[config.mk]
export PLATFORM = asap7
export DESIGN_NAME = mem_arbiter_flat
export DESIGN_NICKNAME = d
export VERILOG_FILES = /design/src/rtl/mem_arbiter_if.sv /design/src/rtl/mem_arbiter.sv /design/src/flat_wrapper.sv
export SDC_FILE = /design/constraint.sdc
export NUM_CORES = 1
export LEC_CHECK = 0
export ABC_AREA = 1
export BUFFER_PORTS_ARGS = -buffer_cell BUFx4_ASAP7_75t_R
export CORE_MARGIN = 1.2
export CORE_UTILIZATION = 52
export CORNER = TC
export CTS_CLUSTER_DIAMETER = 30
export DETAILED_ROUTE_END_ITERATION = 12
export HOLD_SLACK_MARGIN = 6.0
export PLACE_DENSITY = 0.86
export SYNTH_ARGS = -nofsm -noshare
export SYNTH_HDL_FRONTEND = slang
export SYNTH_SLANG_ARGS = --single-unit
export TNS_END_PERCENT = 100
[constraint.sdc]
# times in ps, capacitances in fF
create_clock -name clk -period 290 [get_ports clk]
set_input_delay 58 -clock clk [delete_from_list [all_inputs] [get_ports clk]]
set_output_delay 58 -clock clk [all_outputs]
set_load 0.5 [all_outputs]
[src/rtl/mem_arbiter_if.sv]
// Bus bundle for the two-port memory arbiter: requester handshakes plus the memory-side strobes.
// The slave modport is the arbiter's view; the master modport is the requesters/memory environment.
interface mem_arbiter_if #(
    parameter int AWIDTH = 5,
    parameter int DWIDTH = 8
);
    logic              req_0;
    logic              req_1;
    logic              wr_0;
    logic              wr_1;
    logic [AWIDTH-1:0] addr_0;
    logic [AWIDTH-1:0] addr_1;
    logic [DWIDTH-1:0] wdata_0;
    logic [DWIDTH-1:0] wdata_1;
    logic              ack_0;
    logic              ack_1;
    logic [DWIDTH-1:0] rdata_0;
    logic [DWIDTH-1:0] rdata_1;
    logic              busy;
    logic              mem_rd;
    logic              mem_wr;
    logic [AWIDTH-1:0] mem_addr;
    logic [DWIDTH-1:0] mem_wdata;
    logic              mem_data_e;
    logic [DWIDTH-1:0] mem_rdata;

    modport slave (
        input  req_0, req_1, wr_0, wr_1, addr_0, addr_1, wdata_0, wdata_1, mem_rdata,
        output ack_0, ack_1, rdata_0, rdata_1, busy,
        output mem_rd, mem_wr, mem_addr, mem_wdata, mem_data_e
    );

    modport master (
        output req_0, req_1, wr_0, wr_1, addr_0, addr_1, wdata_0, wdata_1, mem_rdata,
        input  ack_0, ack_1, rdata_0, rdata_1, busy,
        input  mem_rd, mem_wr, mem_addr, mem_wdata, mem_data_e
    );
endinterface

[src/rtl/mem_arbiter.sv]
// Two-port memory arbiter: IDLE -> ACCESS -> ACK, one access per three cycles.
// Define MEM_ARBITER_ROUND_ROBIN_EN for round-robin contention; default is fixed priority to port 0.
module mem_arbiter #(
    parameter int AWIDTH = 5,
    parameter int DWIDTH = 8
) (
    input  logic          clk,
    input  logic          rst,
    mem_arbiter_if.slave  bus
);
    typedef enum logic [1:0] {IDLE = 2'd0, ACCESS = 2'd1, ACK = 2'd2} state_t;

    state_t            state_q, state_d;
    logic [1:0]        req_w;
    logic              start_w;
    logic              grant_id;
    logic              id_q;
    logic              wr_q;
    logic [AWIDTH-1:0] addr_q;
    logic [DWIDTH-1:0] wdata_q;
    logic [DWIDTH-1:0] rdata_q [2];

    assign req_w   = {bus.req_1, bus.req_0};
    assign start_w = (state_q == IDLE) && (|req_w);

`ifdef MEM_ARBITER_ROUND_ROBIN_EN
    logic ptr_q;

    // Contention goes to the pointed-at port; a lone request always wins.
    assign grant_id = (&req_w) ? ptr_q : req_w[1];

    always_ff @(posedge clk) begin
        if (rst) begin
            ptr_q <= 1'b0;
        end else if (start_w) begin
            ptr_q <= ~grant_id;
        end
    end
`else
    assign grant_id = ~req_w[0];
`endif

    always_ff @(posedge clk) begin
        if (rst) begin
            state_q <= IDLE;
        end else begin
            state_q <= state_d;
        end
    end

    always_comb begin
        state_d = state_q;
        case (state_q)
            IDLE:    if (|req_w) state_d = ACCESS;
            ACCESS:  state_d = ACK;
            ACK:     state_d = IDLE;
            default: state_d = IDLE;
        endcase
    end

    // Winner's request is frozen here so requester inputs are don't-care until the next IDLE.
    always_ff @(posedge clk) begin
        if (rst) begin
            id_q    <= 1'b0;
            wr_q    <= 1'b0;
            addr_q  <= '0;
            wdata_q <= '0;
        end else if (start_w) begin
            id_q    <= grant_id;
            wr_q    <= grant_id ? bus.wr_1    : bus.wr_0;
            addr_q  <= grant_id ? bus.addr_1  : bus.addr_0;
            wdata_q <= grant_id ? bus.wdata_1 : bus.wdata_0;
        end
    end

    for (genvar gi = 0; gi < 2; gi++) begin : g_port
        localparam logic PORT_ID = 1'(gi);

        always_ff @(posedge clk) begin
            if (rst) begin
                rdata_q[gi] <= '0;
            end else if (state_q == ACCESS && !wr_q && id_q == PORT_ID) begin
                rdata_q[gi] <= bus.mem_rdata;
            end
        end
    end

    assign bus.rdata_0 = rdata_q[0];
    assign bus.rdata_1 = rdata_q[1];

    always_comb begin
        bus.busy       = (state_q != IDLE);
        bus.mem_rd     = 1'b0;
        bus.mem_wr     = 1'b0;
        bus.mem_data_e = 1'b0;
        bus.mem_addr   = '0;
        bus.mem_wdata  = '0;
        bus.ack_0      = (state_q == ACK) && !id_q;
        bus.ack_1      = (state_q == ACK) &&  id_q;
        if (state_q == ACCESS) begin
            bus.mem_addr   = addr_q;
            bus.mem_wdata  = wdata_q;
            bus.mem_rd     = !wr_q;
            bus.mem_wr     = wr_q;
            bus.mem_data_e = wr_q;
        end
    end
endmodule

[src/flat_wrapper.sv]
// flat-port wrapper written by rule: the top's interface ports become plain ports
module mem_arbiter_flat 
#(
    parameter int AWIDTH = 5,
    parameter int DWIDTH = 8
)
  (clk, rst, bus_req_0, bus_req_1, bus_wr_0, bus_wr_1, bus_addr_0, bus_addr_1, bus_wdata_0, bus_wdata_1, bus_mem_rdata, bus_ack_0, bus_ack_1, bus_rdata_0, bus_rdata_1, bus_busy, bus_mem_rd, bus_mem_wr, bus_mem_addr, bus_mem_wdata, bus_mem_data_e);
  mem_arbiter_if #(.AWIDTH(AWIDTH), .DWIDTH(DWIDTH)) bus_i ();
  input  logic clk;
  input  logic rst;
  input wire logic [$bits(bus_i.req_0)-1:0] bus_req_0;
  input wire logic [$bits(bus_i.req_1)-1:0] bus_req_1;
  input wire logic [$bits(bus_i.wr_0)-1:0] bus_wr_0;
  input wire logic [$bits(bus_i.wr_1)-1:0] bus_wr_1;
  input wire logic [$bits(bus_i.addr_0)-1:0] bus_addr_0;
  input wire logic [$bits(bus_i.addr_1)-1:0] bus_addr_1;
  input wire logic [$bits(bus_i.wdata_0)-1:0] bus_wdata_0;
  input wire logic [$bits(bus_i.wdata_1)-1:0] bus_wdata_1;
  input wire logic [$bits(bus_i.mem_rdata)-1:0] bus_mem_rdata;
  output wire logic [$bits(bus_i.ack_0)-1:0] bus_ack_0;
  output wire logic [$bits(bus_i.ack_1)-1:0] bus_ack_1;
  output wire logic [$bits(bus_i.rdata_0)-1:0] bus_rdata_0;
  output wire logic [$bits(bus_i.rdata_1)-1:0] bus_rdata_1;
  output wire logic [$bits(bus_i.busy)-1:0] bus_busy;
  output wire logic [$bits(bus_i.mem_rd)-1:0] bus_mem_rd;
  output wire logic [$bits(bus_i.mem_wr)-1:0] bus_mem_wr;
  output wire logic [$bits(bus_i.mem_addr)-1:0] bus_mem_addr;
  output wire logic [$bits(bus_i.mem_wdata)-1:0] bus_mem_wdata;
  output wire logic [$bits(bus_i.mem_data_e)-1:0] bus_mem_data_e;
  assign bus_i.req_0 = bus_req_0;
  assign bus_i.req_1 = bus_req_1;
  assign bus_i.wr_0 = bus_wr_0;
  assign bus_i.wr_1 = bus_wr_1;
  assign bus_i.addr_0 = bus_addr_0;
  assign bus_i.addr_1 = bus_addr_1;
  assign bus_i.wdata_0 = bus_wdata_0;
  assign bus_i.wdata_1 = bus_wdata_1;
  assign bus_i.mem_rdata = bus_mem_rdata;
  assign bus_ack_0 = bus_i.ack_0;
  assign bus_ack_1 = bus_i.ack_1;
  assign bus_rdata_0 = bus_i.rdata_0;
  assign bus_rdata_1 = bus_i.rdata_1;
  assign bus_busy = bus_i.busy;
  assign bus_mem_rd = bus_i.mem_rd;
  assign bus_mem_wr = bus_i.mem_wr;
  assign bus_mem_addr = bus_i.mem_addr;
  assign bus_mem_wdata = bus_i.mem_wdata;
  assign bus_mem_data_e = bus_i.mem_data_e;
  mem_arbiter #(.AWIDTH(AWIDTH), .DWIDTH(DWIDTH)) u_core (.clk(clk), .rst(rst), .bus(bus_i));
endmodule
[asap7_excerpts/config.mk]
# From asap7/config.mk (excerpt)
# The design's config.mk overrides what is set with ?=.
export DONT_USE_CELLS          = *x1p*_ASAP7* *xp*_ASAP7*
export DONT_USE_CELLS          += SDF* ICG*
export PLACE_DENSITY ?= 0.60
export MIN_ROUTING_LAYER       ?= M2
export MIN_CLK_ROUTING_LAYER   ?= M4
export MAX_ROUTING_LAYER       ?= M7
[asap7_excerpts/tech.lef]
# From asap7/lef/asap7_tech_1x_201209.lef (excerpt)
LAYER M1
  TYPE ROUTING ;
  DIRECTION VERTICAL ;
  PITCH 0.036 ;
  WIDTH 0.018 ;
END M1
LAYER M2
  TYPE ROUTING ;
  DIRECTION HORIZONTAL ;
  WIDTH 0.018 ;
  PITCH 0.045 0.036 ;
END M2
LAYER M3
  TYPE ROUTING ;
  DIRECTION VERTICAL ;
  PITCH 0.036 ;
  WIDTH 0.018 ;
END M3
LAYER M4
  TYPE ROUTING ;
  DIRECTION HORIZONTAL ;
  PITCH 0.048 ;
  WIDTH 0.024 ;
END M4
LAYER M5
  TYPE ROUTING ;
  DIRECTION VERTICAL ;
  PITCH 0.048 ;
  WIDTH 0.024 ;
END M5
LAYER M6
  TYPE ROUTING ;
  DIRECTION HORIZONTAL ;
  PITCH 0.064 ;
  WIDTH 0.032 ;
END M6
LAYER M7
  TYPE ROUTING ;
  DIRECTION VERTICAL ;
  PITCH 0.064 ;
  WIDTH 0.032 ;
  TYPE ROUTING ;
  DIRECTION VERTICAL ;
END M7
# From asap7/lef/asap7sc7p5t_28_R_1x_220121a.lef (excerpt)
SITE asap7sc7p5t
  CLASS CORE ;
  SIZE 0.054 BY 0.270 ;
END asap7sc7p5t
[asap7_excerpts/setRC.tcl]
# From asap7/setRC.tcl (excerpt)
# Resistance in kohm and capacitance in fF, per um of wire. Final timing uses extracted values instead.
set_layer_rc -layer M2 -resistance 4.62311E-02 -capacitance 1.84542E-01
set_layer_rc -layer M3 -resistance 3.63251E-02 -capacitance 1.53955E-01
set_layer_rc -layer M4 -resistance 2.03083E-02 -capacitance 1.89434E-01
set_layer_rc -layer M5 -resistance 1.93005E-02 -capacitance 1.71593E-01
set_layer_rc -layer M6 -resistance 1.18619E-02 -capacitance 1.76146E-01
set_layer_rc -layer M7 -resistance 1.25311E-02 -capacitance 1.47030E-01
set_wire_rc -signal -resistance 3.23151E-02 -capacitance 1.73323E-01
set_wire_rc -clock -resistance 5.13971E-02 -capacitance 1.44549E-01
[asap7_excerpts/cells.lib]
/* Excerpt of the cell library that the flow read, with its values unchanged. It holds, for a
   selection of cell families, the type with the most total area after synthesis of the first run.
   It also covers part of the worst setup path after layout of the first run. Some of that path's
   arcs have their delay table, with only the index points near the path's slews and loads. The
   other tables are samples, cut to their first index points. Units and nominal conditions, the same
   in each file, are given once. Everything else is left out. */
/* asap7/lib/NLDM/asap7sc7p5t_INVBUF_RVT_TT_nldm_220122.lib.gz */
library (asap7sc7p5t_INVBUF_RVT_TT_nldm_211120) {
  delay_model : table_lookup;
  capacitive_load_unit (1,ff);
  leakage_power_unit : "1pW";
  time_unit : "1ps";
  voltage_unit : "1V";
  nom_temperature : 25;
  nom_voltage : 0.7;
  operating_conditions (PVT_0P7V_25C) {
    process : 1;
    temperature : 25;
    voltage : 0.7;
  }
  lu_table_template (delay_template_7x7_x1) {
    variable_1 : input_net_transition;
    variable_2 : total_output_net_capacitance;
  }
  cell (BUFx3_ASAP7_75t_R) {
    area : 0.08748;
    pin (Y) {
      direction : output;
      function : "A";
      timing () {
        related_pin : "A";
        timing_sense : positive_unate;
        timing_type : combinational;
        cell_fall (delay_template_7x7_x1) {
          index_1 ("20, 40");
          index_2 ("2.88, 5.76, 11.52, 23.04");
          values ( \
            "24.2364, 27.9728, 34.4761, 47.1618", \
            "30.5576, 34.4179, 41.1153, 53.6814" \
          );
        }
      }
    }
    pin (A) {
      direction : input;
      capacitance : 0.62959;
      rise_capacitance : 0.62959;
      fall_capacitance : 0.629566;
    }
  }
  cell (BUFx4_ASAP7_75t_R) {
    area : 0.10206;
    pin (Y) {
      direction : output;
      function : "A";
      timing () {
        related_pin : "A";
        timing_sense : positive_unate;
        timing_type : combinational;
        cell_fall (delay_template_7x7_x1) {
          index_1 ("10, 20");
          index_2 ("2.88, 5.76, 11.52");
          values ( \
            "27.8941, 31.5193, 37.4587", \
            "31.4725, 35.1102, 41.0524" \
          );
        }
      }
    }
    pin (A) {
      direction : input;
      capacitance : 0.538751;
      rise_capacitance : 0.538751;
      fall_capacitance : 0.538594;
    }
  }
  cell (INVx1_ASAP7_75t_R) {
    area : 0.04374;
    leakage_power () {
      value : 51.1588;
    }
    pin (Y) {
      direction : output;
      function : "!A";
    }
    pin (A) {
      direction : input;
      capacitance : 0.619928;
      rise_capacitance : 0.619928;
      fall_capacitance : 0.619647;
    }
  }
}
/* asap7/lib/NLDM/asap7sc7p5t_OA_RVT_TT_nldm_211120.lib.gz */
library (asap7sc7p5t_OA_RVT_TT_nldm_211120) {
  cell (OAI21x1_ASAP7_75t_R) {
    area : 0.11664;
    leakage_power () {
      value : 140.085;
    }
    pin (Y) {
      direction : output;
      function : "(!A1 * !A2) + (!B)";
    }
    pin (A1) {
      direction : input;
      capacitance : 1.1124;
      rise_capacitance : 1.1124;
      fall_capacitance : 1.09705;
    }
    pin (A2) {
      direction : input;
      capacitance : 0.952497;
      rise_capacitance : 0.952497;
      fall_capacitance : 0.952422;
    }
    pin (B) {
      direction : input;
      capacitance : 1.25069;
      rise_capacitance : 1.24855;
      fall_capacitance : 1.25069;
    }
  }
}
/* asap7/lib/NLDM/asap7sc7p5t_SEQ_RVT_TT_nldm_220123.lib */
library (asap7sc7p5t_SEQ_RVT_TT_nldm_220123) {
  lu_table_template (delay_template_7x7) {
    variable_1 : input_net_transition;
    variable_2 : total_output_net_capacitance;
  }
  power_lut_template (passive_power_template_7x1) {
    variable_1 : input_transition_time;
  }
  cell (DFFHQNx1_ASAP7_75t_R) {
    area : 0.2916;
    leakage_power () {
      value : 229.737;
    }
    pin (QN) {
      direction : output;
      function : "IQN";
    }
    pin (CLK) {
      direction : input;
      capacitance : 0.474736;
      rise_capacitance : 0.474467;
      fall_capacitance : 0.474736;
      internal_power () {
        when : "(!D * !QN)";
        fall_power (passive_power_template_7x1) {
          index_1 ("5, 10");
          values ( \
            "0.573837, 0.570405" \
          );
        }
      }
    }
    pin (D) {
      direction : input;
      capacitance : 0.558822;
      rise_capacitance : 0.558822;
      fall_capacitance : 0.555706;
    }
    ff (IQN,IQNN) {
      clocked_on : "CLK";
      next_state : "!D";
    }
  }
  cell (DFFHQNx2_ASAP7_75t_R) {
    area : 0.30618;
    pin (QN) {
      direction : output;
      function : "IQN";
      timing () {
        related_pin : "CLK";
        timing_sense : non_unate;
        timing_type : rising_edge;
        cell_fall (delay_template_7x7) {
          index_1 ("20, 40, 80");
          index_2 ("1.44, 2.88, 5.76");
          values ( \
            "62.0202, 68.0518, 77.445", \
            "67.6857, 73.7106, 83.1076", \
            "75.4957, 81.5261, 90.9239" \
          );
        }
      }
    }
    pin (CLK) {
      direction : input;
      capacitance : 0.474859;
      rise_capacitance : 0.474859;
      fall_capacitance : 0.474516;
    }
    pin (D) {
      direction : input;
      capacitance : 0.559029;
      rise_capacitance : 0.559029;
      fall_capacitance : 0.555874;
    }
    ff (IQN,IQNN) {
      clocked_on : "CLK";
      next_state : "!D";
    }
  }
}
/* asap7/lib/NLDM/asap7sc7p5t_SIMPLE_RVT_TT_nldm_211120.lib.gz */
library (asap7sc7p5t_SIMPLE_RVT_TT_nldm_211120) {
  lu_table_template (delay_template_7x7_x1) {
    variable_1 : input_net_transition;
    variable_2 : total_output_net_capacitance;
  }
  power_lut_template (power_template_7x7_x1) {
    variable_1 : input_transition_time;
    variable_2 : total_output_net_capacitance;
  }
  cell (AND3x1_ASAP7_75t_R) {
    area : 0.08748;
    pin (Y) {
      direction : output;
      function : "(A * B * C)";
      timing () {
        related_pin : "C";
        timing_sense : positive_unate;
        timing_type : combinational;
        cell_fall (delay_template_7x7_x1) {
          index_1 ("10, 20, 40");
          index_2 ("0.72, 1.44");
          values ( \
            "17.0598, 19.7513", \
            "20.4921, 23.1757", \
            "25.9776, 28.7748" \
          );
        }
      }
    }
    pin (A) {
      direction : input;
      capacitance : 0.589755;
      rise_capacitance : 0.589102;
      fall_capacitance : 0.589755;
    }
    pin (B) {
      direction : input;
      capacitance : 0.553015;
      rise_capacitance : 0.553015;
      fall_capacitance : 0.541101;
    }
    pin (C) {
      direction : input;
      capacitance : 0.55229;
      rise_capacitance : 0.55229;
      fall_capacitance : 0.539277;
    }
  }
  cell (NAND2x1_ASAP7_75t_R) {
    area : 0.08748;
    leakage_power () {
      value : 91.2355;
    }
    pin (Y) {
      direction : output;
      function : "(!A) + (!B)";
      internal_power () {
        related_pin : "B";
        rise_power (power_template_7x7_x1) {
          index_1 ("5, 10, 20");
          index_2 ("0.72, 1.44, 2.88");
          values ( \
            "0.193895, 0.201608, 0.207855", \
            "0.186267, 0.19231, 0.1993", \
            "0.178721, 0.183319, 0.190284" \
          );
        }
      }
    }
    pin (A) {
      direction : input;
      capacitance : 0.990183;
      rise_capacitance : 0.990183;
      fall_capacitance : 0.953971;
    }
    pin (B) {
      direction : input;
      capacitance : 0.990331;
      rise_capacitance : 0.988843;
      fall_capacitance : 0.990331;
    }
  }
}
### Word level (Yosys, flattened, before mapping)

Memories as Yosys holds them, arrays and structs flattened.
Index checks and enable logic that the tools add are counted.

* memories kept: 1
* output and inout bits: 35
* flip-flop bits (word level): 17
* input bits: 40
* RAM bits: 16

* muxes and demuxes: 19
* reduce and logical (&&, ||, !) cells: 11
* equality and inequality tests: 3
* bitwise gates (word level): 4

Memory list
* u_core.rdata_q: words 2, bits a word 8, rd ports 2, clocked after Yosys merged registers in 0, wr ports 2, RTL line mem_arbiter.sv:21 `logic [DWIDTH-1:0] rdata_q [2];`

Operators with widths (number)
* $mux 8: 4
* $mux 1: 11
* $mux 5: 2
* $logic_and 1x1->1: 6
* $pmux 2 s2: 1
* $eq 2x1->1 const B: 1
* $eq 2x2->1 const B: 1
* $logic_not 1->1: 2
* $logic_not 2->1: 1
* $mux 2: 1
* $ne 2x2->1 const B: 1
* $not 1->1: 2
* $or 1x1->1: 2
* $reduce_bool 2->1: 1
* $reduce_or 2->1: 1

### Depth between registers and ports, before layout

Gate-level depths: netlist of the first run.

* word-level depth: 7
* gate-level depth with buffers: 7
* depth with buffers taken out: 5

### Worst setup path before layout of the first run

OpenSTA, ideal clock, no wires.

* path kind: flip-flop to flip-flop
* start point: reg u_core.id_q
* end point: mem u_core.rdata_q[0][0]
* cell stages (with the launch flop): 6
* arrival time: 195.0 ps
* library setup time: 20.8 ps
* data required time: 269.2 ps
* slack: 74.2 ps
* path buffers: 1
* period minus slack after synthesis: 215.8 ps
* cells stage by stage: DFFHQNx1 -> AND2x2 -> BUFx3 -> AOI21x1 -> NAND2x1 -> NAND2x1

RTL lines
* start: declaration: RTL line mem_arbiter.sv:17 `logic id_q;`
* start signal: assignment: RTL line mem_arbiter.sv:69 `id_q <= grant_id;`
* end: declaration: RTL line mem_arbiter.sv:21

### Worst setup path in the final report of the first run

* start point: reg u_core.state_q[1]
* end point: out bus_mem_wdata[4]

* longest elaborated chain between the ends: 2

Ends and longest elaborated chain
* start: declaration: RTL line mem_arbiter.sv:13 `state_t state_q, state_d;`
* start signal: assignment: RTL line mem_arbiter.sv:47 `state_q <= state_d;`
* $eq 2x1->1: RTL line mem_arbiter.sv:100 `if (state_q == ACCESS) begin`
* $mux 8: RTL line mem_arbiter.sv:100
* end: declaration: RTL line flat_wrapper.sv:28 `output wire logic [$bits(bus_i.mem_wdata)-1:0] bus_mem_wdata;`

Every way passes these cells.

### The excerpt's cells in the synthesized netlist of the first run

Cells by type
* DFFHQNx1: number 33, area of all instances 9.623 um2
* NAND2x1: number 46, area of all instances 4.024 um2
* OAI21x1: number 28, area of all instances 3.266 um2
* INVx1: number 46, area of all instances 2.012 um2
* AND3x1: number 18, area of all instances 1.575 um2
* BUFx3: number 3, area of all instances 0.262 um2
* types not in the excerpt (15): number 70, area of all instances 8.704 um2
* all cells: number 244, area of all instances 29.466 um2

### Cell delays on the worst setup path of the routed design of the first run

Loads are pin plus wire capacitance. Wire resistance can move a delay away from a plain table lookup.

* path kind: flip-flop to output port
* launch clock arrival: 51.5 ps

Arc by arc
* DFFHQNx2: pins CLK to QN, edges rise to fall, input wire delay 0.0 ps, input transition 32.5 ps, load 4.51 fF, cell delay 76.8 ps
* BUFx3: pins A to Y, edges fall to fall, input wire delay 0.2 ps, input transition 37.7 ps, load 9.08 fF, cell delay 36.9 ps
* AND3x1: pins C to Y, edges fall to fall, input wire delay 0.8 ps, input transition 27.1 ps, load 0.88 fF, cell delay 23.0 ps
* BUFx4: pins A to Y, edges fall to fall, input wire delay 0.1 ps, input transition 10.2 ps, load 0.75 fF, cell delay 25.3 ps

* arrival time: 214.8 ps
* data required time: 232.0 ps
* slack: 17.2 ps

==> results of run 1 <==
## cell usage after synthesis
cell type,number,share of area [%]
NOR3x1,1,0.54
NOR2x2,13,6.4
NAND3x1,16,8.7
NOR3x2,1,0.99
NAND2x1,46,14
INVx3,1,0.25
BUFx12f,1,0.89
DFFHQNx1,33,33
BUFx4f,1,0.40
INVx2,1,0.20
BUFx2,6,1.5
AND2x2,2,0.59
INVx1,46,6.8
AOI21x1,2,0.79
OAI21x1,28,11
NAND2x2,1,0.49
NOR2x1,20,5.9
AND3x1,18,5.3
BUFx3,3,0.89
BUFx6f,3,1.5
INVx5,1,0.35
## power by group
part           switching (mW)  internal (mW)
sequential            0.00401          0.149
combinational          0.0610         0.0454
clock                  0.0439         0.0496
## what timing repair did
action / in CTS / in global routing
setup endpoints to repair: 5 / 16
setup buffers: 0 / 2
resized for setup: 1 / 1
gates cloned: 0 / 0
## cell type report
type	count	area, µm²	area share, %
Tap cell	54	1.57	4.08
Clock buffer	8	0.846	2.19
Inverter	49	2.26	5.85
Multi-Input combinational cell	148	16.1	41.6
Timing Repair Buffer	81	8.22	21.3
Sequential cell	33	9.64	25.0
## per-stage QoR
step	area, µm²	total power [mW]	worst slack [ps]	std cells
final	38.6	0.353	17.2	373
after global routing	38.6	0.365	7.31	373
after CTS	38.4	0.355	1.40	371
after detailed placement	37.6	0.265	61.9	363
after global placement	37.6	0.264	64.2	363
after floorplan	29.5	0.237	74.2	244
## cells by family (layout without fill, tap and decap cells)
logic type | count (synthesis) | count (layout) | synth area share (%)
and+or+nand+nor | 118 | 118 | 42.7
buffers and inverters | 63 | 138 | 12.8
AOI/OAI and AO/OA | 30 | 30 | 11.9
DFF | 33 | 33 | 32.7
## worst paths after layout
kind                            cells past startpoint  slack [ps]                                  to                          startpoint
worst max-delay path                                3          17                    bus_mem_wdata[4]      u_core.state_q[1]$_SDFFE_PP0P_
worst min-delay path                                2          31            u_core.id_q$_SDFFE_PP0P_                                 rst
worst max register to register                      4          61  u_core.rdata_q[0][4]$_SDFFCE_PN0P_            u_core.id_q$_SDFFE_PP0P_
worst min register to register                      3          65  u_core.rdata_q[1][1]$_SDFFCE_PN0P_  u_core.rdata_q[1][1]$_SDFFCE_PN0P_
## per-layer routing
metal	up-vias	wire (µm)
M1	881	-
M2	1019	193
M3	101	244
M4	36	58
M5	0	27
M6	0	0
M7	-	0
## registers in the layout (all words and copies together), names as in the netlist
name and cells:
u_core.wr_q 1, u_core.state_q 2, u_core.addr_q 5, u_core.rdata_q 16, u_core.wdata_q 8, u_core.id_q 1
==> qor.txt, run 1 <==
DRT Pass-1 Iters = 4
Slew margin rel. = 64.1%
P_leak = 35.0 nW
# hold bufs at CTS = 0
Worst skew pair latency = 52 ps
Core ar. = 54.3 µm²
Die Y = 9.93 µm
Layout net count = 358
Syn_nets = 284
Arr. time, crit path = 215 ps
Outcome = completed
CP peak stage delay = 77 ps
HPWL after detailed placement = 432 µm
Crit path cell chain = BUFx3, AND3x1, BUFx4
Fill cells = 296
Commonest non-fill, non-tap cell in the layout = BUFx4
DR DRC count = 0
Via count = 2037
M2 GRT Util = 14.6%
Cell family with most CP delay = flip-flops
Pwr/cell area = 9130 nW/µm²
Min Tclk post-route = 273 ps
WL/cell = 1.40 µm
Share of cells above drive strength 1 = 34.8%
Hold WS = 30.8 ps
CTS Sinks = 33
Most frequent cells in the layout = 74 x BUFx4, 46 x NAND2x1, 45 x INVx1
Maxcap violations = 0
Sequential share of the synthesized area = 32.7%
Ys Warns = 1
H-Tree Depth = 2
CTS tree = built
Slew Viols, Final = 0
Critical Path Fanout Max = 13
Area grow syn2layout = 31.1%
Tcrit/Tclk final = 94.1%
Chip width = 9.93 µm
DRT antenna net count = 0
Global route hottest layer = M2
GR Util M3 = 13.6%
GRT M4 Usage = 3.87%
CP Launch Type = flop
CTS root buffer = BUFx2
Slowest cell on crit path = DFFHQNx2
Worst-Margin Slew = 115 ps
Fmax = 3670 MHz
Number of global-route vias before repair = 2048
Crit path required time = 232 ps
1st-iter DRT viols = 35
Synth unique cells = 21
Die area = 98.5 µm²
Rows = 27
Cts bufs inserted = 5
Min-Delay Path Class = in -> reg
N_diodes = 0
Final setup viols = 0
Clock tree buffer depth = 2
Hold Violations, Final = 0
Routability cong. = 0.548
Via density = 5.46
Crit. End Element = output pin
Util after Layout = 71.1%
Avg Cell Area, Syn = 0.121 µm²
Clock skew after layout = 5.56 ps
Worst-path clk slew = 33 ps
Syn Inst Count = 244
First-pass GRT wire length = 910 µm
Remaining global-route overflow = 0
Io pins = 75
Final TNS setup = 0 ps
Crit path buffers/inverters = 2
Synthesized flop and latch total = 33
Largest net degree at the start of global routing = 30
Total GRT Usage = 7.15%
Effective utilization at floorplan = 54.2%
RSZ-0062 raised after global routing = no
Crit path kind = reg -> out
Mapped cell area = 29.5 µm²
Drt total wl = 524 µm
Port Buffers = 74
Peak VDD IR = 2.87 mV
Note: power is estimated with default switching activity, not from simulation.
==> inputs of run 2 (changes only) <==
- clock period: 290 -> 310 ps (I/O delays scaled with it)
==> run 2 against run 1 <==
Compared with the run above: design area fell by 1.5%; worst setup slack got worse by 1.5 ps; first-iteration DRC count fell by 20%; final cell count fell by 1.1%; sequential cell count did not move; combinational power fell by 7%; power fell by 13%; via count fell by 0.83%; wire length rose by 1.1%; sequential share of layout area rose by 0.34 points; critical path depth did not move; largest cell class unchanged; largest power group unchanged; global-route usage fell by 0.081 points.
==> qor.txt, run 2 (synthesis results as in run 1) <==
Cell family with most CP delay = buffers and inverters
Via density = 5.47 (+0.24%)
CP Launch Type = flop
Min-Delay Path Class = in -> reg
Worst hold endpoint = u_core.id_q$_SDFFE_PP0P_
CTS tree = built
Min Tclk post-route = 294 ps
Clock share of power = 21.3% (-5.2 points)
# hold bufs at CTS = 0 (unchanged)
Pwr/cell area = 8060 nW/µm² (-12%)
Crit. End Element = output pin
1st-iter DRT viols = 28 (-20%)
Cts bufs inserted = 5 (unchanged)
WL/cell = 1.44 µm (+2.2%)
R2R setup slack = 65 ps (+4 ps)
Io pins = 75 (unchanged)
Path depth of the worst reg2reg path = 6 (+2)
Fmax = 3400 MHz
Layout net count = 355 (-0.84%)
Worst slack, placed = 65.0 ps (+3.11 ps)
Crit path buffers/inverters = 2 (unchanged)
Die area = 98.5 µm² (unchanged)
Peak VDD IR = 1.91 mV (-33%)
Switching share of power = 32.7% (+1.9 points)
Hold Crit Depth = 2 (unchanged)
Area after DPL = 37.5 µm² (-0.23%)
Slew margin rel. = 61.7% (-2.5 points)
Crit path cell chain = INVx1, AND3x1, BUFx4
H-Tree Depth = 2 (unchanged)
Register with the most flip-flops = u_core.rdata_q
Postcts setup bufs = 0 (unchanged)
Number of flip-flops in the largest register = 16 (unchanged)
Final TNS setup = 0 ps (unchanged)
Design area = 38.0 µm² (-1.5%)
Cts repair resizes = 0 (-1)
Critical Path Fanout Max = 15 (+2)
DRT antenna net count = 0 (unchanged)
Seq pwr share = 46.7% (+3.4 points)
Commonest non-fill, non-tap cell in the layout = BUFx4
CTS Sinks = 33 (unchanged)
Routability cong. = 0.533 (-2.8%)
HPWL after detailed placement = 427 µm (-1.1%)
DR DRC count = 0 (unchanged)
Total Power = 307 µW (-13%)
P_leak = 34.0 nW (-2.8%)
Stages on the worst setup path = 3 (unchanged)
Die Y = 9.93 µm (unchanged)
Largest net degree at the start of global routing = 30 (unchanged)
Arr. time, crit path = 232 ps (+17 ps)
Tcrit/Tclk final = 94.9%
Slew Viols, Final = 0 (unchanged)
CTS root buffer = BUFx2
Rows = 27 (unchanged)
Gate power share = 32.0% (+1.8 points)
Remaining global-route overflow = 0 (unchanged)
Port Buffers = 74 (unchanged)
Int Power = 206 µW (-15%)
Worst skew pair latency = 51 ps (about the same)
Worst flop-to-flop path startpoint = u_core.state_q[1]$_SDFFE_PP0P_
Maxcap violations = 0 (unchanged)
Clock skew after layout = 4.94 ps (-0.619 ps)
Outcome = completed
First-pass GRT wire length = 894 µm (-1.8%)
Regs by FF count = u_core.rdata_q x16, u_core.wdata_q x8, u_core.addr_q x5
N_diodes = 0 (unchanged)
Core ar. = 54.3 µm² (unchanged)
Hold WS = 34.8 ps (+3.95 ps)
Via count = 2020 (-0.83%)
Share of cells above drive strength 1 = 33.3% (-1.5 points)
Final setup viols = 0 (unchanged)
Crit path required time = 248 ps (+16 ps)
Chip width = 9.93 µm (unchanged)
Crit path kind = reg -> out
Slowest cell on crit path = DFFHQNx1
DRT Pass-1 Iters = 3 (-1)
Sw power = 100 µW (-7.8%)
Final WS setup = 15.8 ps (-1.47 ps)
CP peak stage delay = 59 ps (-18 ps)
Worst reg2reg path endpoint = u_core.addr_q[2]$_SDFFE_PP0P_
Number of global-route vias before repair = 2008 (-2.0%)
Hold Path Origin = rst
Total GRT Usage = 7.07% (-0.081 points)
RSZ-0062 raised after global routing = no
Most frequent cells in the layout = 74 x BUFx4, 46 x INVx1, 46 x NAND2x1
Hold Violations, Final = 0 (unchanged)
Effective utilization at floorplan = 54.2% (unchanged)
Worst-Margin Slew = 123 ps (+7.89 ps)
Clock tree buffer depth = 2 (unchanged)
Drt total wl = 530 µm (+1.1%)
Area grow syn2layout = 29.1%
Worst-path clk slew = 30 ps (-3 ps)
[run 2: cell types whose count changed in the layout (fill, tap and decap cells not counted), sizes merged]
cell  change
BUF       -4
[run 2: cell type report]
class,instances,area [µm²]
Fill cell,301,16.3
Multi-Input combinational cell,148,16.1
Sequential cell,33,9.62
Timing Repair Buffer,78,7.96
Inverter,49,2.25
Tap cell,54,1.57
Clock buffer,7,0.554
[run 2: power groups by stage]
| stage | sequential [mW] | combinational, mW | clock (mW) |
|---|---|---|---|
| floorplan | 0.148 | 0.0737 | 0 |
| global placement | 0.148 | 0.0978 | 0 |
| detailed placement | 0.149 | 0.0987 | 0 |
| CTS | 0.143 | 0.0990 | 0.0665 |
| global route | 0.144 | 0.104 | 0.0696 |
| finish | 0.143 | 0.0981 | 0.0653 |
[run 2: layer usage]
metal	vias up	global-route usage, %	wire length, µm
M1	874	-	-
M4	38	4.11	57
M5	0	3.03	31
M7	-	0	0
M3	106	12.7	239
M2	1002	15.0	202
M6	0	0	0
[run 2: metrics by stage]
stage          instances  util (%)
2_1_floorplan        244         -
3_3_place_gp         362      69.0
3_5_place_dp         362      69.0
4_1_cts              369      70.0
5_1_grt              369      70.0
6_report             369      70.0
[run 2: worst max-delay path by stage]
stage                                              start                              to  slack (ps)
after floorplan           u_core.state_q[0]$_SDFFE_PP0P_                 bus_mem_addr[0]          92
after global placement    u_core.state_q[1]$_SDFFE_PP0P_        u_core.id_q$_SDFFE_PP0P_          69
after detailed placement  u_core.state_q[1]$_SDFFE_PP0P_  u_core.wdata_q[0]$_SDFFE_PP0P_          65
after CTS                 u_core.state_q[0]$_SDFFE_PP0P_                      bus_mem_wr          16
after global routing      u_core.state_q[0]$_SDFFE_PP0P_                      bus_mem_wr           4
final                     u_core.state_q[0]$_SDFFE_PP0P_                      bus_mem_wr          16
[run 2: worst register-to-register path: cells and delay by family, from the launching register on]
kind	cells	stage delay, ps
AND/OR/NAND/NOR	3	43
flip-flops	1	88
AO/OA/AOI/OAI	1	24
buffers and inverters	2	79
==> inputs of run 3 (changes only) <==
- ABC_AREA: 1 -> not set
- CORE_UTILIZATION: 52 -> 50
- CTS_BUF_LIST: not set -> BUFx8_ASAP7_75t_R BUFx16f_ASAP7_75t_R
- HOLD_SLACK_MARGIN: 6.0 -> 8.0
==> run 3 against run 2 <==
Compared with the run above: global-route usage fell by 0.37 points; register-to-register slack gained 13 ps; worst setup slack lost 4.1 ps; design area decreased by 12%; area after synthesis down 17%; critical path type unchanged; largest power group unchanged.
==> qor.txt, run 3 <==
Outcome = completed
# hold bufs at CTS = 0 (unchanged)
Final setup viols = 0 (unchanged)
Critical Path Fanout Max = 13 (-2)
Effective utilization at floorplan = 52.1% (-2.1 points)
Slew Viols, Final = 0 (unchanged)
Xor/xnor share of the synthesized area = 0% (unchanged)
Top-count cell post-synth = INVx1
Pwr/cell area = 9670 nW/µm² (+20%)
CTS tree = built
Worst-Margin Slew = 80.6 ps (-42.0 ps)
N_diodes = 0 (unchanged)
Hold Violations, Final = 0 (unchanged)
Largest net degree at the start of global routing = 32 (+6.7%)
Number of flip-flops in the largest register = 16 (unchanged)
Commonest non-fill, non-tap cell in the layout = BUFx4
Rows = 25 (-7.4%)
Clock skew after layout = 1.34 ps (-3.59 ps)
Maxcap violations = 0 (unchanged)
Arr. time, crit path = 236 ps (+4 ps)
Min-Delay Path Class = in -> reg
Leading post-synthesis cells by cell area = DFFHQNx1 40%, AOI211x1 10%, OA211x2 6.7%
HPWL after detailed placement = 374 µm (-12%)
Synthesized flop and latch total = 33 (unchanged)
Stages on the worst setup path = 5 (+2)
Simple-Gate Fraction of Synth Area = 19.9% (-23 points)
P_leak = 31.7 nW (-6.8%)
CTS Sinks = 33 (unchanged)
Regs by FF count = u_core.rdata_q x16, u_core.wdata_q x8, u_core.addr_q x5
Worst-path clk slew = 14 ps (-16 ps)
Final TNS setup = 0 ps (unchanged)
M3 routed WL = 179 µm (-25%)
Min Tclk post-route = 298 ps (+4.07 ps)
Path depth of the worst reg2reg path = 5 (-1)
Clock tree buffer depth = 2 (unchanged)
Remaining global-route overflow = 0 (unchanged)
Routability cong. = 0.497 (-6.6%)
Compound-Gate Fraction of Synth Area = 28.5% (+17 points)
Design area = 33.5 µm² (-12%)
Avg Cell Area, Syn = 0.131 µm² (+8.9%)
Sequential share of the synthesized area = 39.6% (+6.9 points)
Predominant post-synthesis flop cell = DFFHQNx1
Die Y = 9.37 µm (-5.6%)
Via count = 1736 (-14%)
Largest family of logic cells by synthesized area = compound AO/OA/AOI/OAI gates
Core ar. = 46.7 µm² (-14%)
Syn Inst Count = 185 (-24%)
Synthesized-area fraction occupied by adder cells = 0% (unchanged)
Fmax = 3350 MHz (-1.4%)
M4 wire len = 70 µm (+23%)
Crit path required time = 248 ps (about the same)
Area after DPL = 32.4 µm² (-14%)
Slowest cell on crit path = DFFHQNx1
H-Tree Depth = 2 (unchanged)
Crit. End Element = output pin
Mapped cell area = 24.3 µm² (-17%)
Drt total wl = 453 µm (-15%)
Layout net count = 296 (-17%)
First-pass GRT wire length = 755 µm (-16%)
Async set-or-reset flop fraction in the synthesized netlist = 0% (unchanged)
Yosys top cell by area = DFFHQNx1
Via density = 5.67 (+3.6%)
CTS root buffer = BUFx8
Final WS setup = 11.7 ps (-4.07 ps)
Die area = 87.9 µm² (-11%)
Fill cells = 245 (-19%)
Port Buffers = 74 (unchanged)
CP peak stage delay = 67 ps (+8 ps)
Syn_nets = 225 (-21%)
Total GRT Usage = 6.70% (-0.37 points)
Crit path cell chain = INVx2, NAND2x1, BUFx3, NOR2x1, BUFx4
CP Launch Type = flop
Util after Layout = 71.8% (+1.8 points)
Crit path buffers/inverters = 3 (+1)
DRT antenna net count = 0 (unchanged)
Synth unique cells = 21 (unchanged)
WL/cell = 1.48 µm (+3.1%)
Cts repair resizes = 0 (unchanged)
Ys Warns = 1 (unchanged)
Register with the most flip-flops = u_core.rdata_q
DRT Pass-1 Iters = 3 (unchanged)
Most frequent cells in the layout = 74 x BUFx4, 36 x INVx1, 33 x DFFHQNx1
Yosys top cell area share = 39.6% (+6.9 points)
Top Metal Used = M5
WL M2 = 176 µm (-13%)
Hold Crit Depth = 2 (unchanged)
Postcts setup bufs = 0 (unchanged)
Slew margin rel. = 74.8% (+13 points)
Worst slack, placed = 50.1 ps (-14.9 ps)
Worst skew pair latency = 46 ps (-5 ps)
1st-iter DRT viols = 41 (+46%)
RSZ-0062 raised after global routing = no
Area grow syn2layout = 37.8%
Chip width = 9.37 µm (-5.6%)
Cts bufs inserted = 5 (unchanged)
Share of cells above drive strength 1 = 44.5% (+11 points)
Crit path kind = reg -> out
Hold WS = 45.6 ps (+10.9 ps)
Io pins = 75 (unchanged)
Tcrit/Tclk final = 96.2% (+1.3 points)
Most frequent cells after synthesis = 35 x INVx1, 33 x DFFHQNx1, 16 x NAND2x1
Number of global-route vias before repair = 1697 (-15%)
DR DRC count = 0 (unchanged)
Peak VDD IR = 3.25 mV (+70%)
Cell family with most CP delay = buffers and inverters
## run 3: per-stage QoR
| stage | power, mW | std cells |
|---|---|---|
| 2_1_floorplan | 0.194 | 185 |
| 3_3_place_gp | 0.221 | 299 |
| 3_5_place_dp | 0.222 | 299 |
| 4_1_cts | 0.326 | 306 |
| 5_1_grt | 0.334 | 306 |
| 6_report | 0.324 | 306 |
## run 3: worst paths after layout
kind | slack [ps] | startpoint | to
min | 46 | bus_mem_rdata[7] | u_core.rdata_q[0][7]$_SDFFCE_PN0P_
max | 12 | u_core.state_q[0]$_SDFFE_PP0P_ | bus_mem_wdata[1]
max reg2reg | 78 | u_core.state_q[1]$_SDFFE_PP0P_ | u_core.rdata_q[1][3]$_SDFFCE_PN0P_
min reg2reg | 61 | u_core.addr_q[1]$_SDFFE_PP0P_ | u_core.addr_q[1]$_SDFFE_PP0P_
## run 3: worst reg2reg max path: cells and delay by family, from the launching register on
kind	cells	stage delay [ps]
DFF	1	74
buffers and inverters	2	60
and+or+nand+nor	1	45
AOI/OAI and AO/OA	2	43
## run 3: cell families after synthesis
kind of cell	after synthesis
buffers and inverters	51
AOI/OAI and AO/OA	55
and+or+nand+nor	46
DFF	33
## run 3: power by group
part	switching [mW]	internal (mW)	total, mW
Sequential	0.00888	0.141	0.150
Combinational	0.0288	0.0383	0.0672
Clock	0.0404	0.0661	0.106
Total	0.0781	0.246	0.324
## run 3: final cells by class
type	instances	area, µm²	area share, %
tap	50	1.46	4.35
timing repair buffer	78	7.90	23.6
clock buffer	6	1.05	3.13
multi-input combinational	101	11.8	35.1
inverter	37	1.66	4.96
sequential	33	9.62	28.7
clock inverter	1	0.0437	0.131
## run 3: metal layers
metal / up-vias / GRT usage [%]
M5: 0 / 2.91
M6: 0 / 0
M7: - / 0
M1: 748 / -
M2: 845 / 13.9
M3: 109 / 10.8
M4: 34 / 5.69
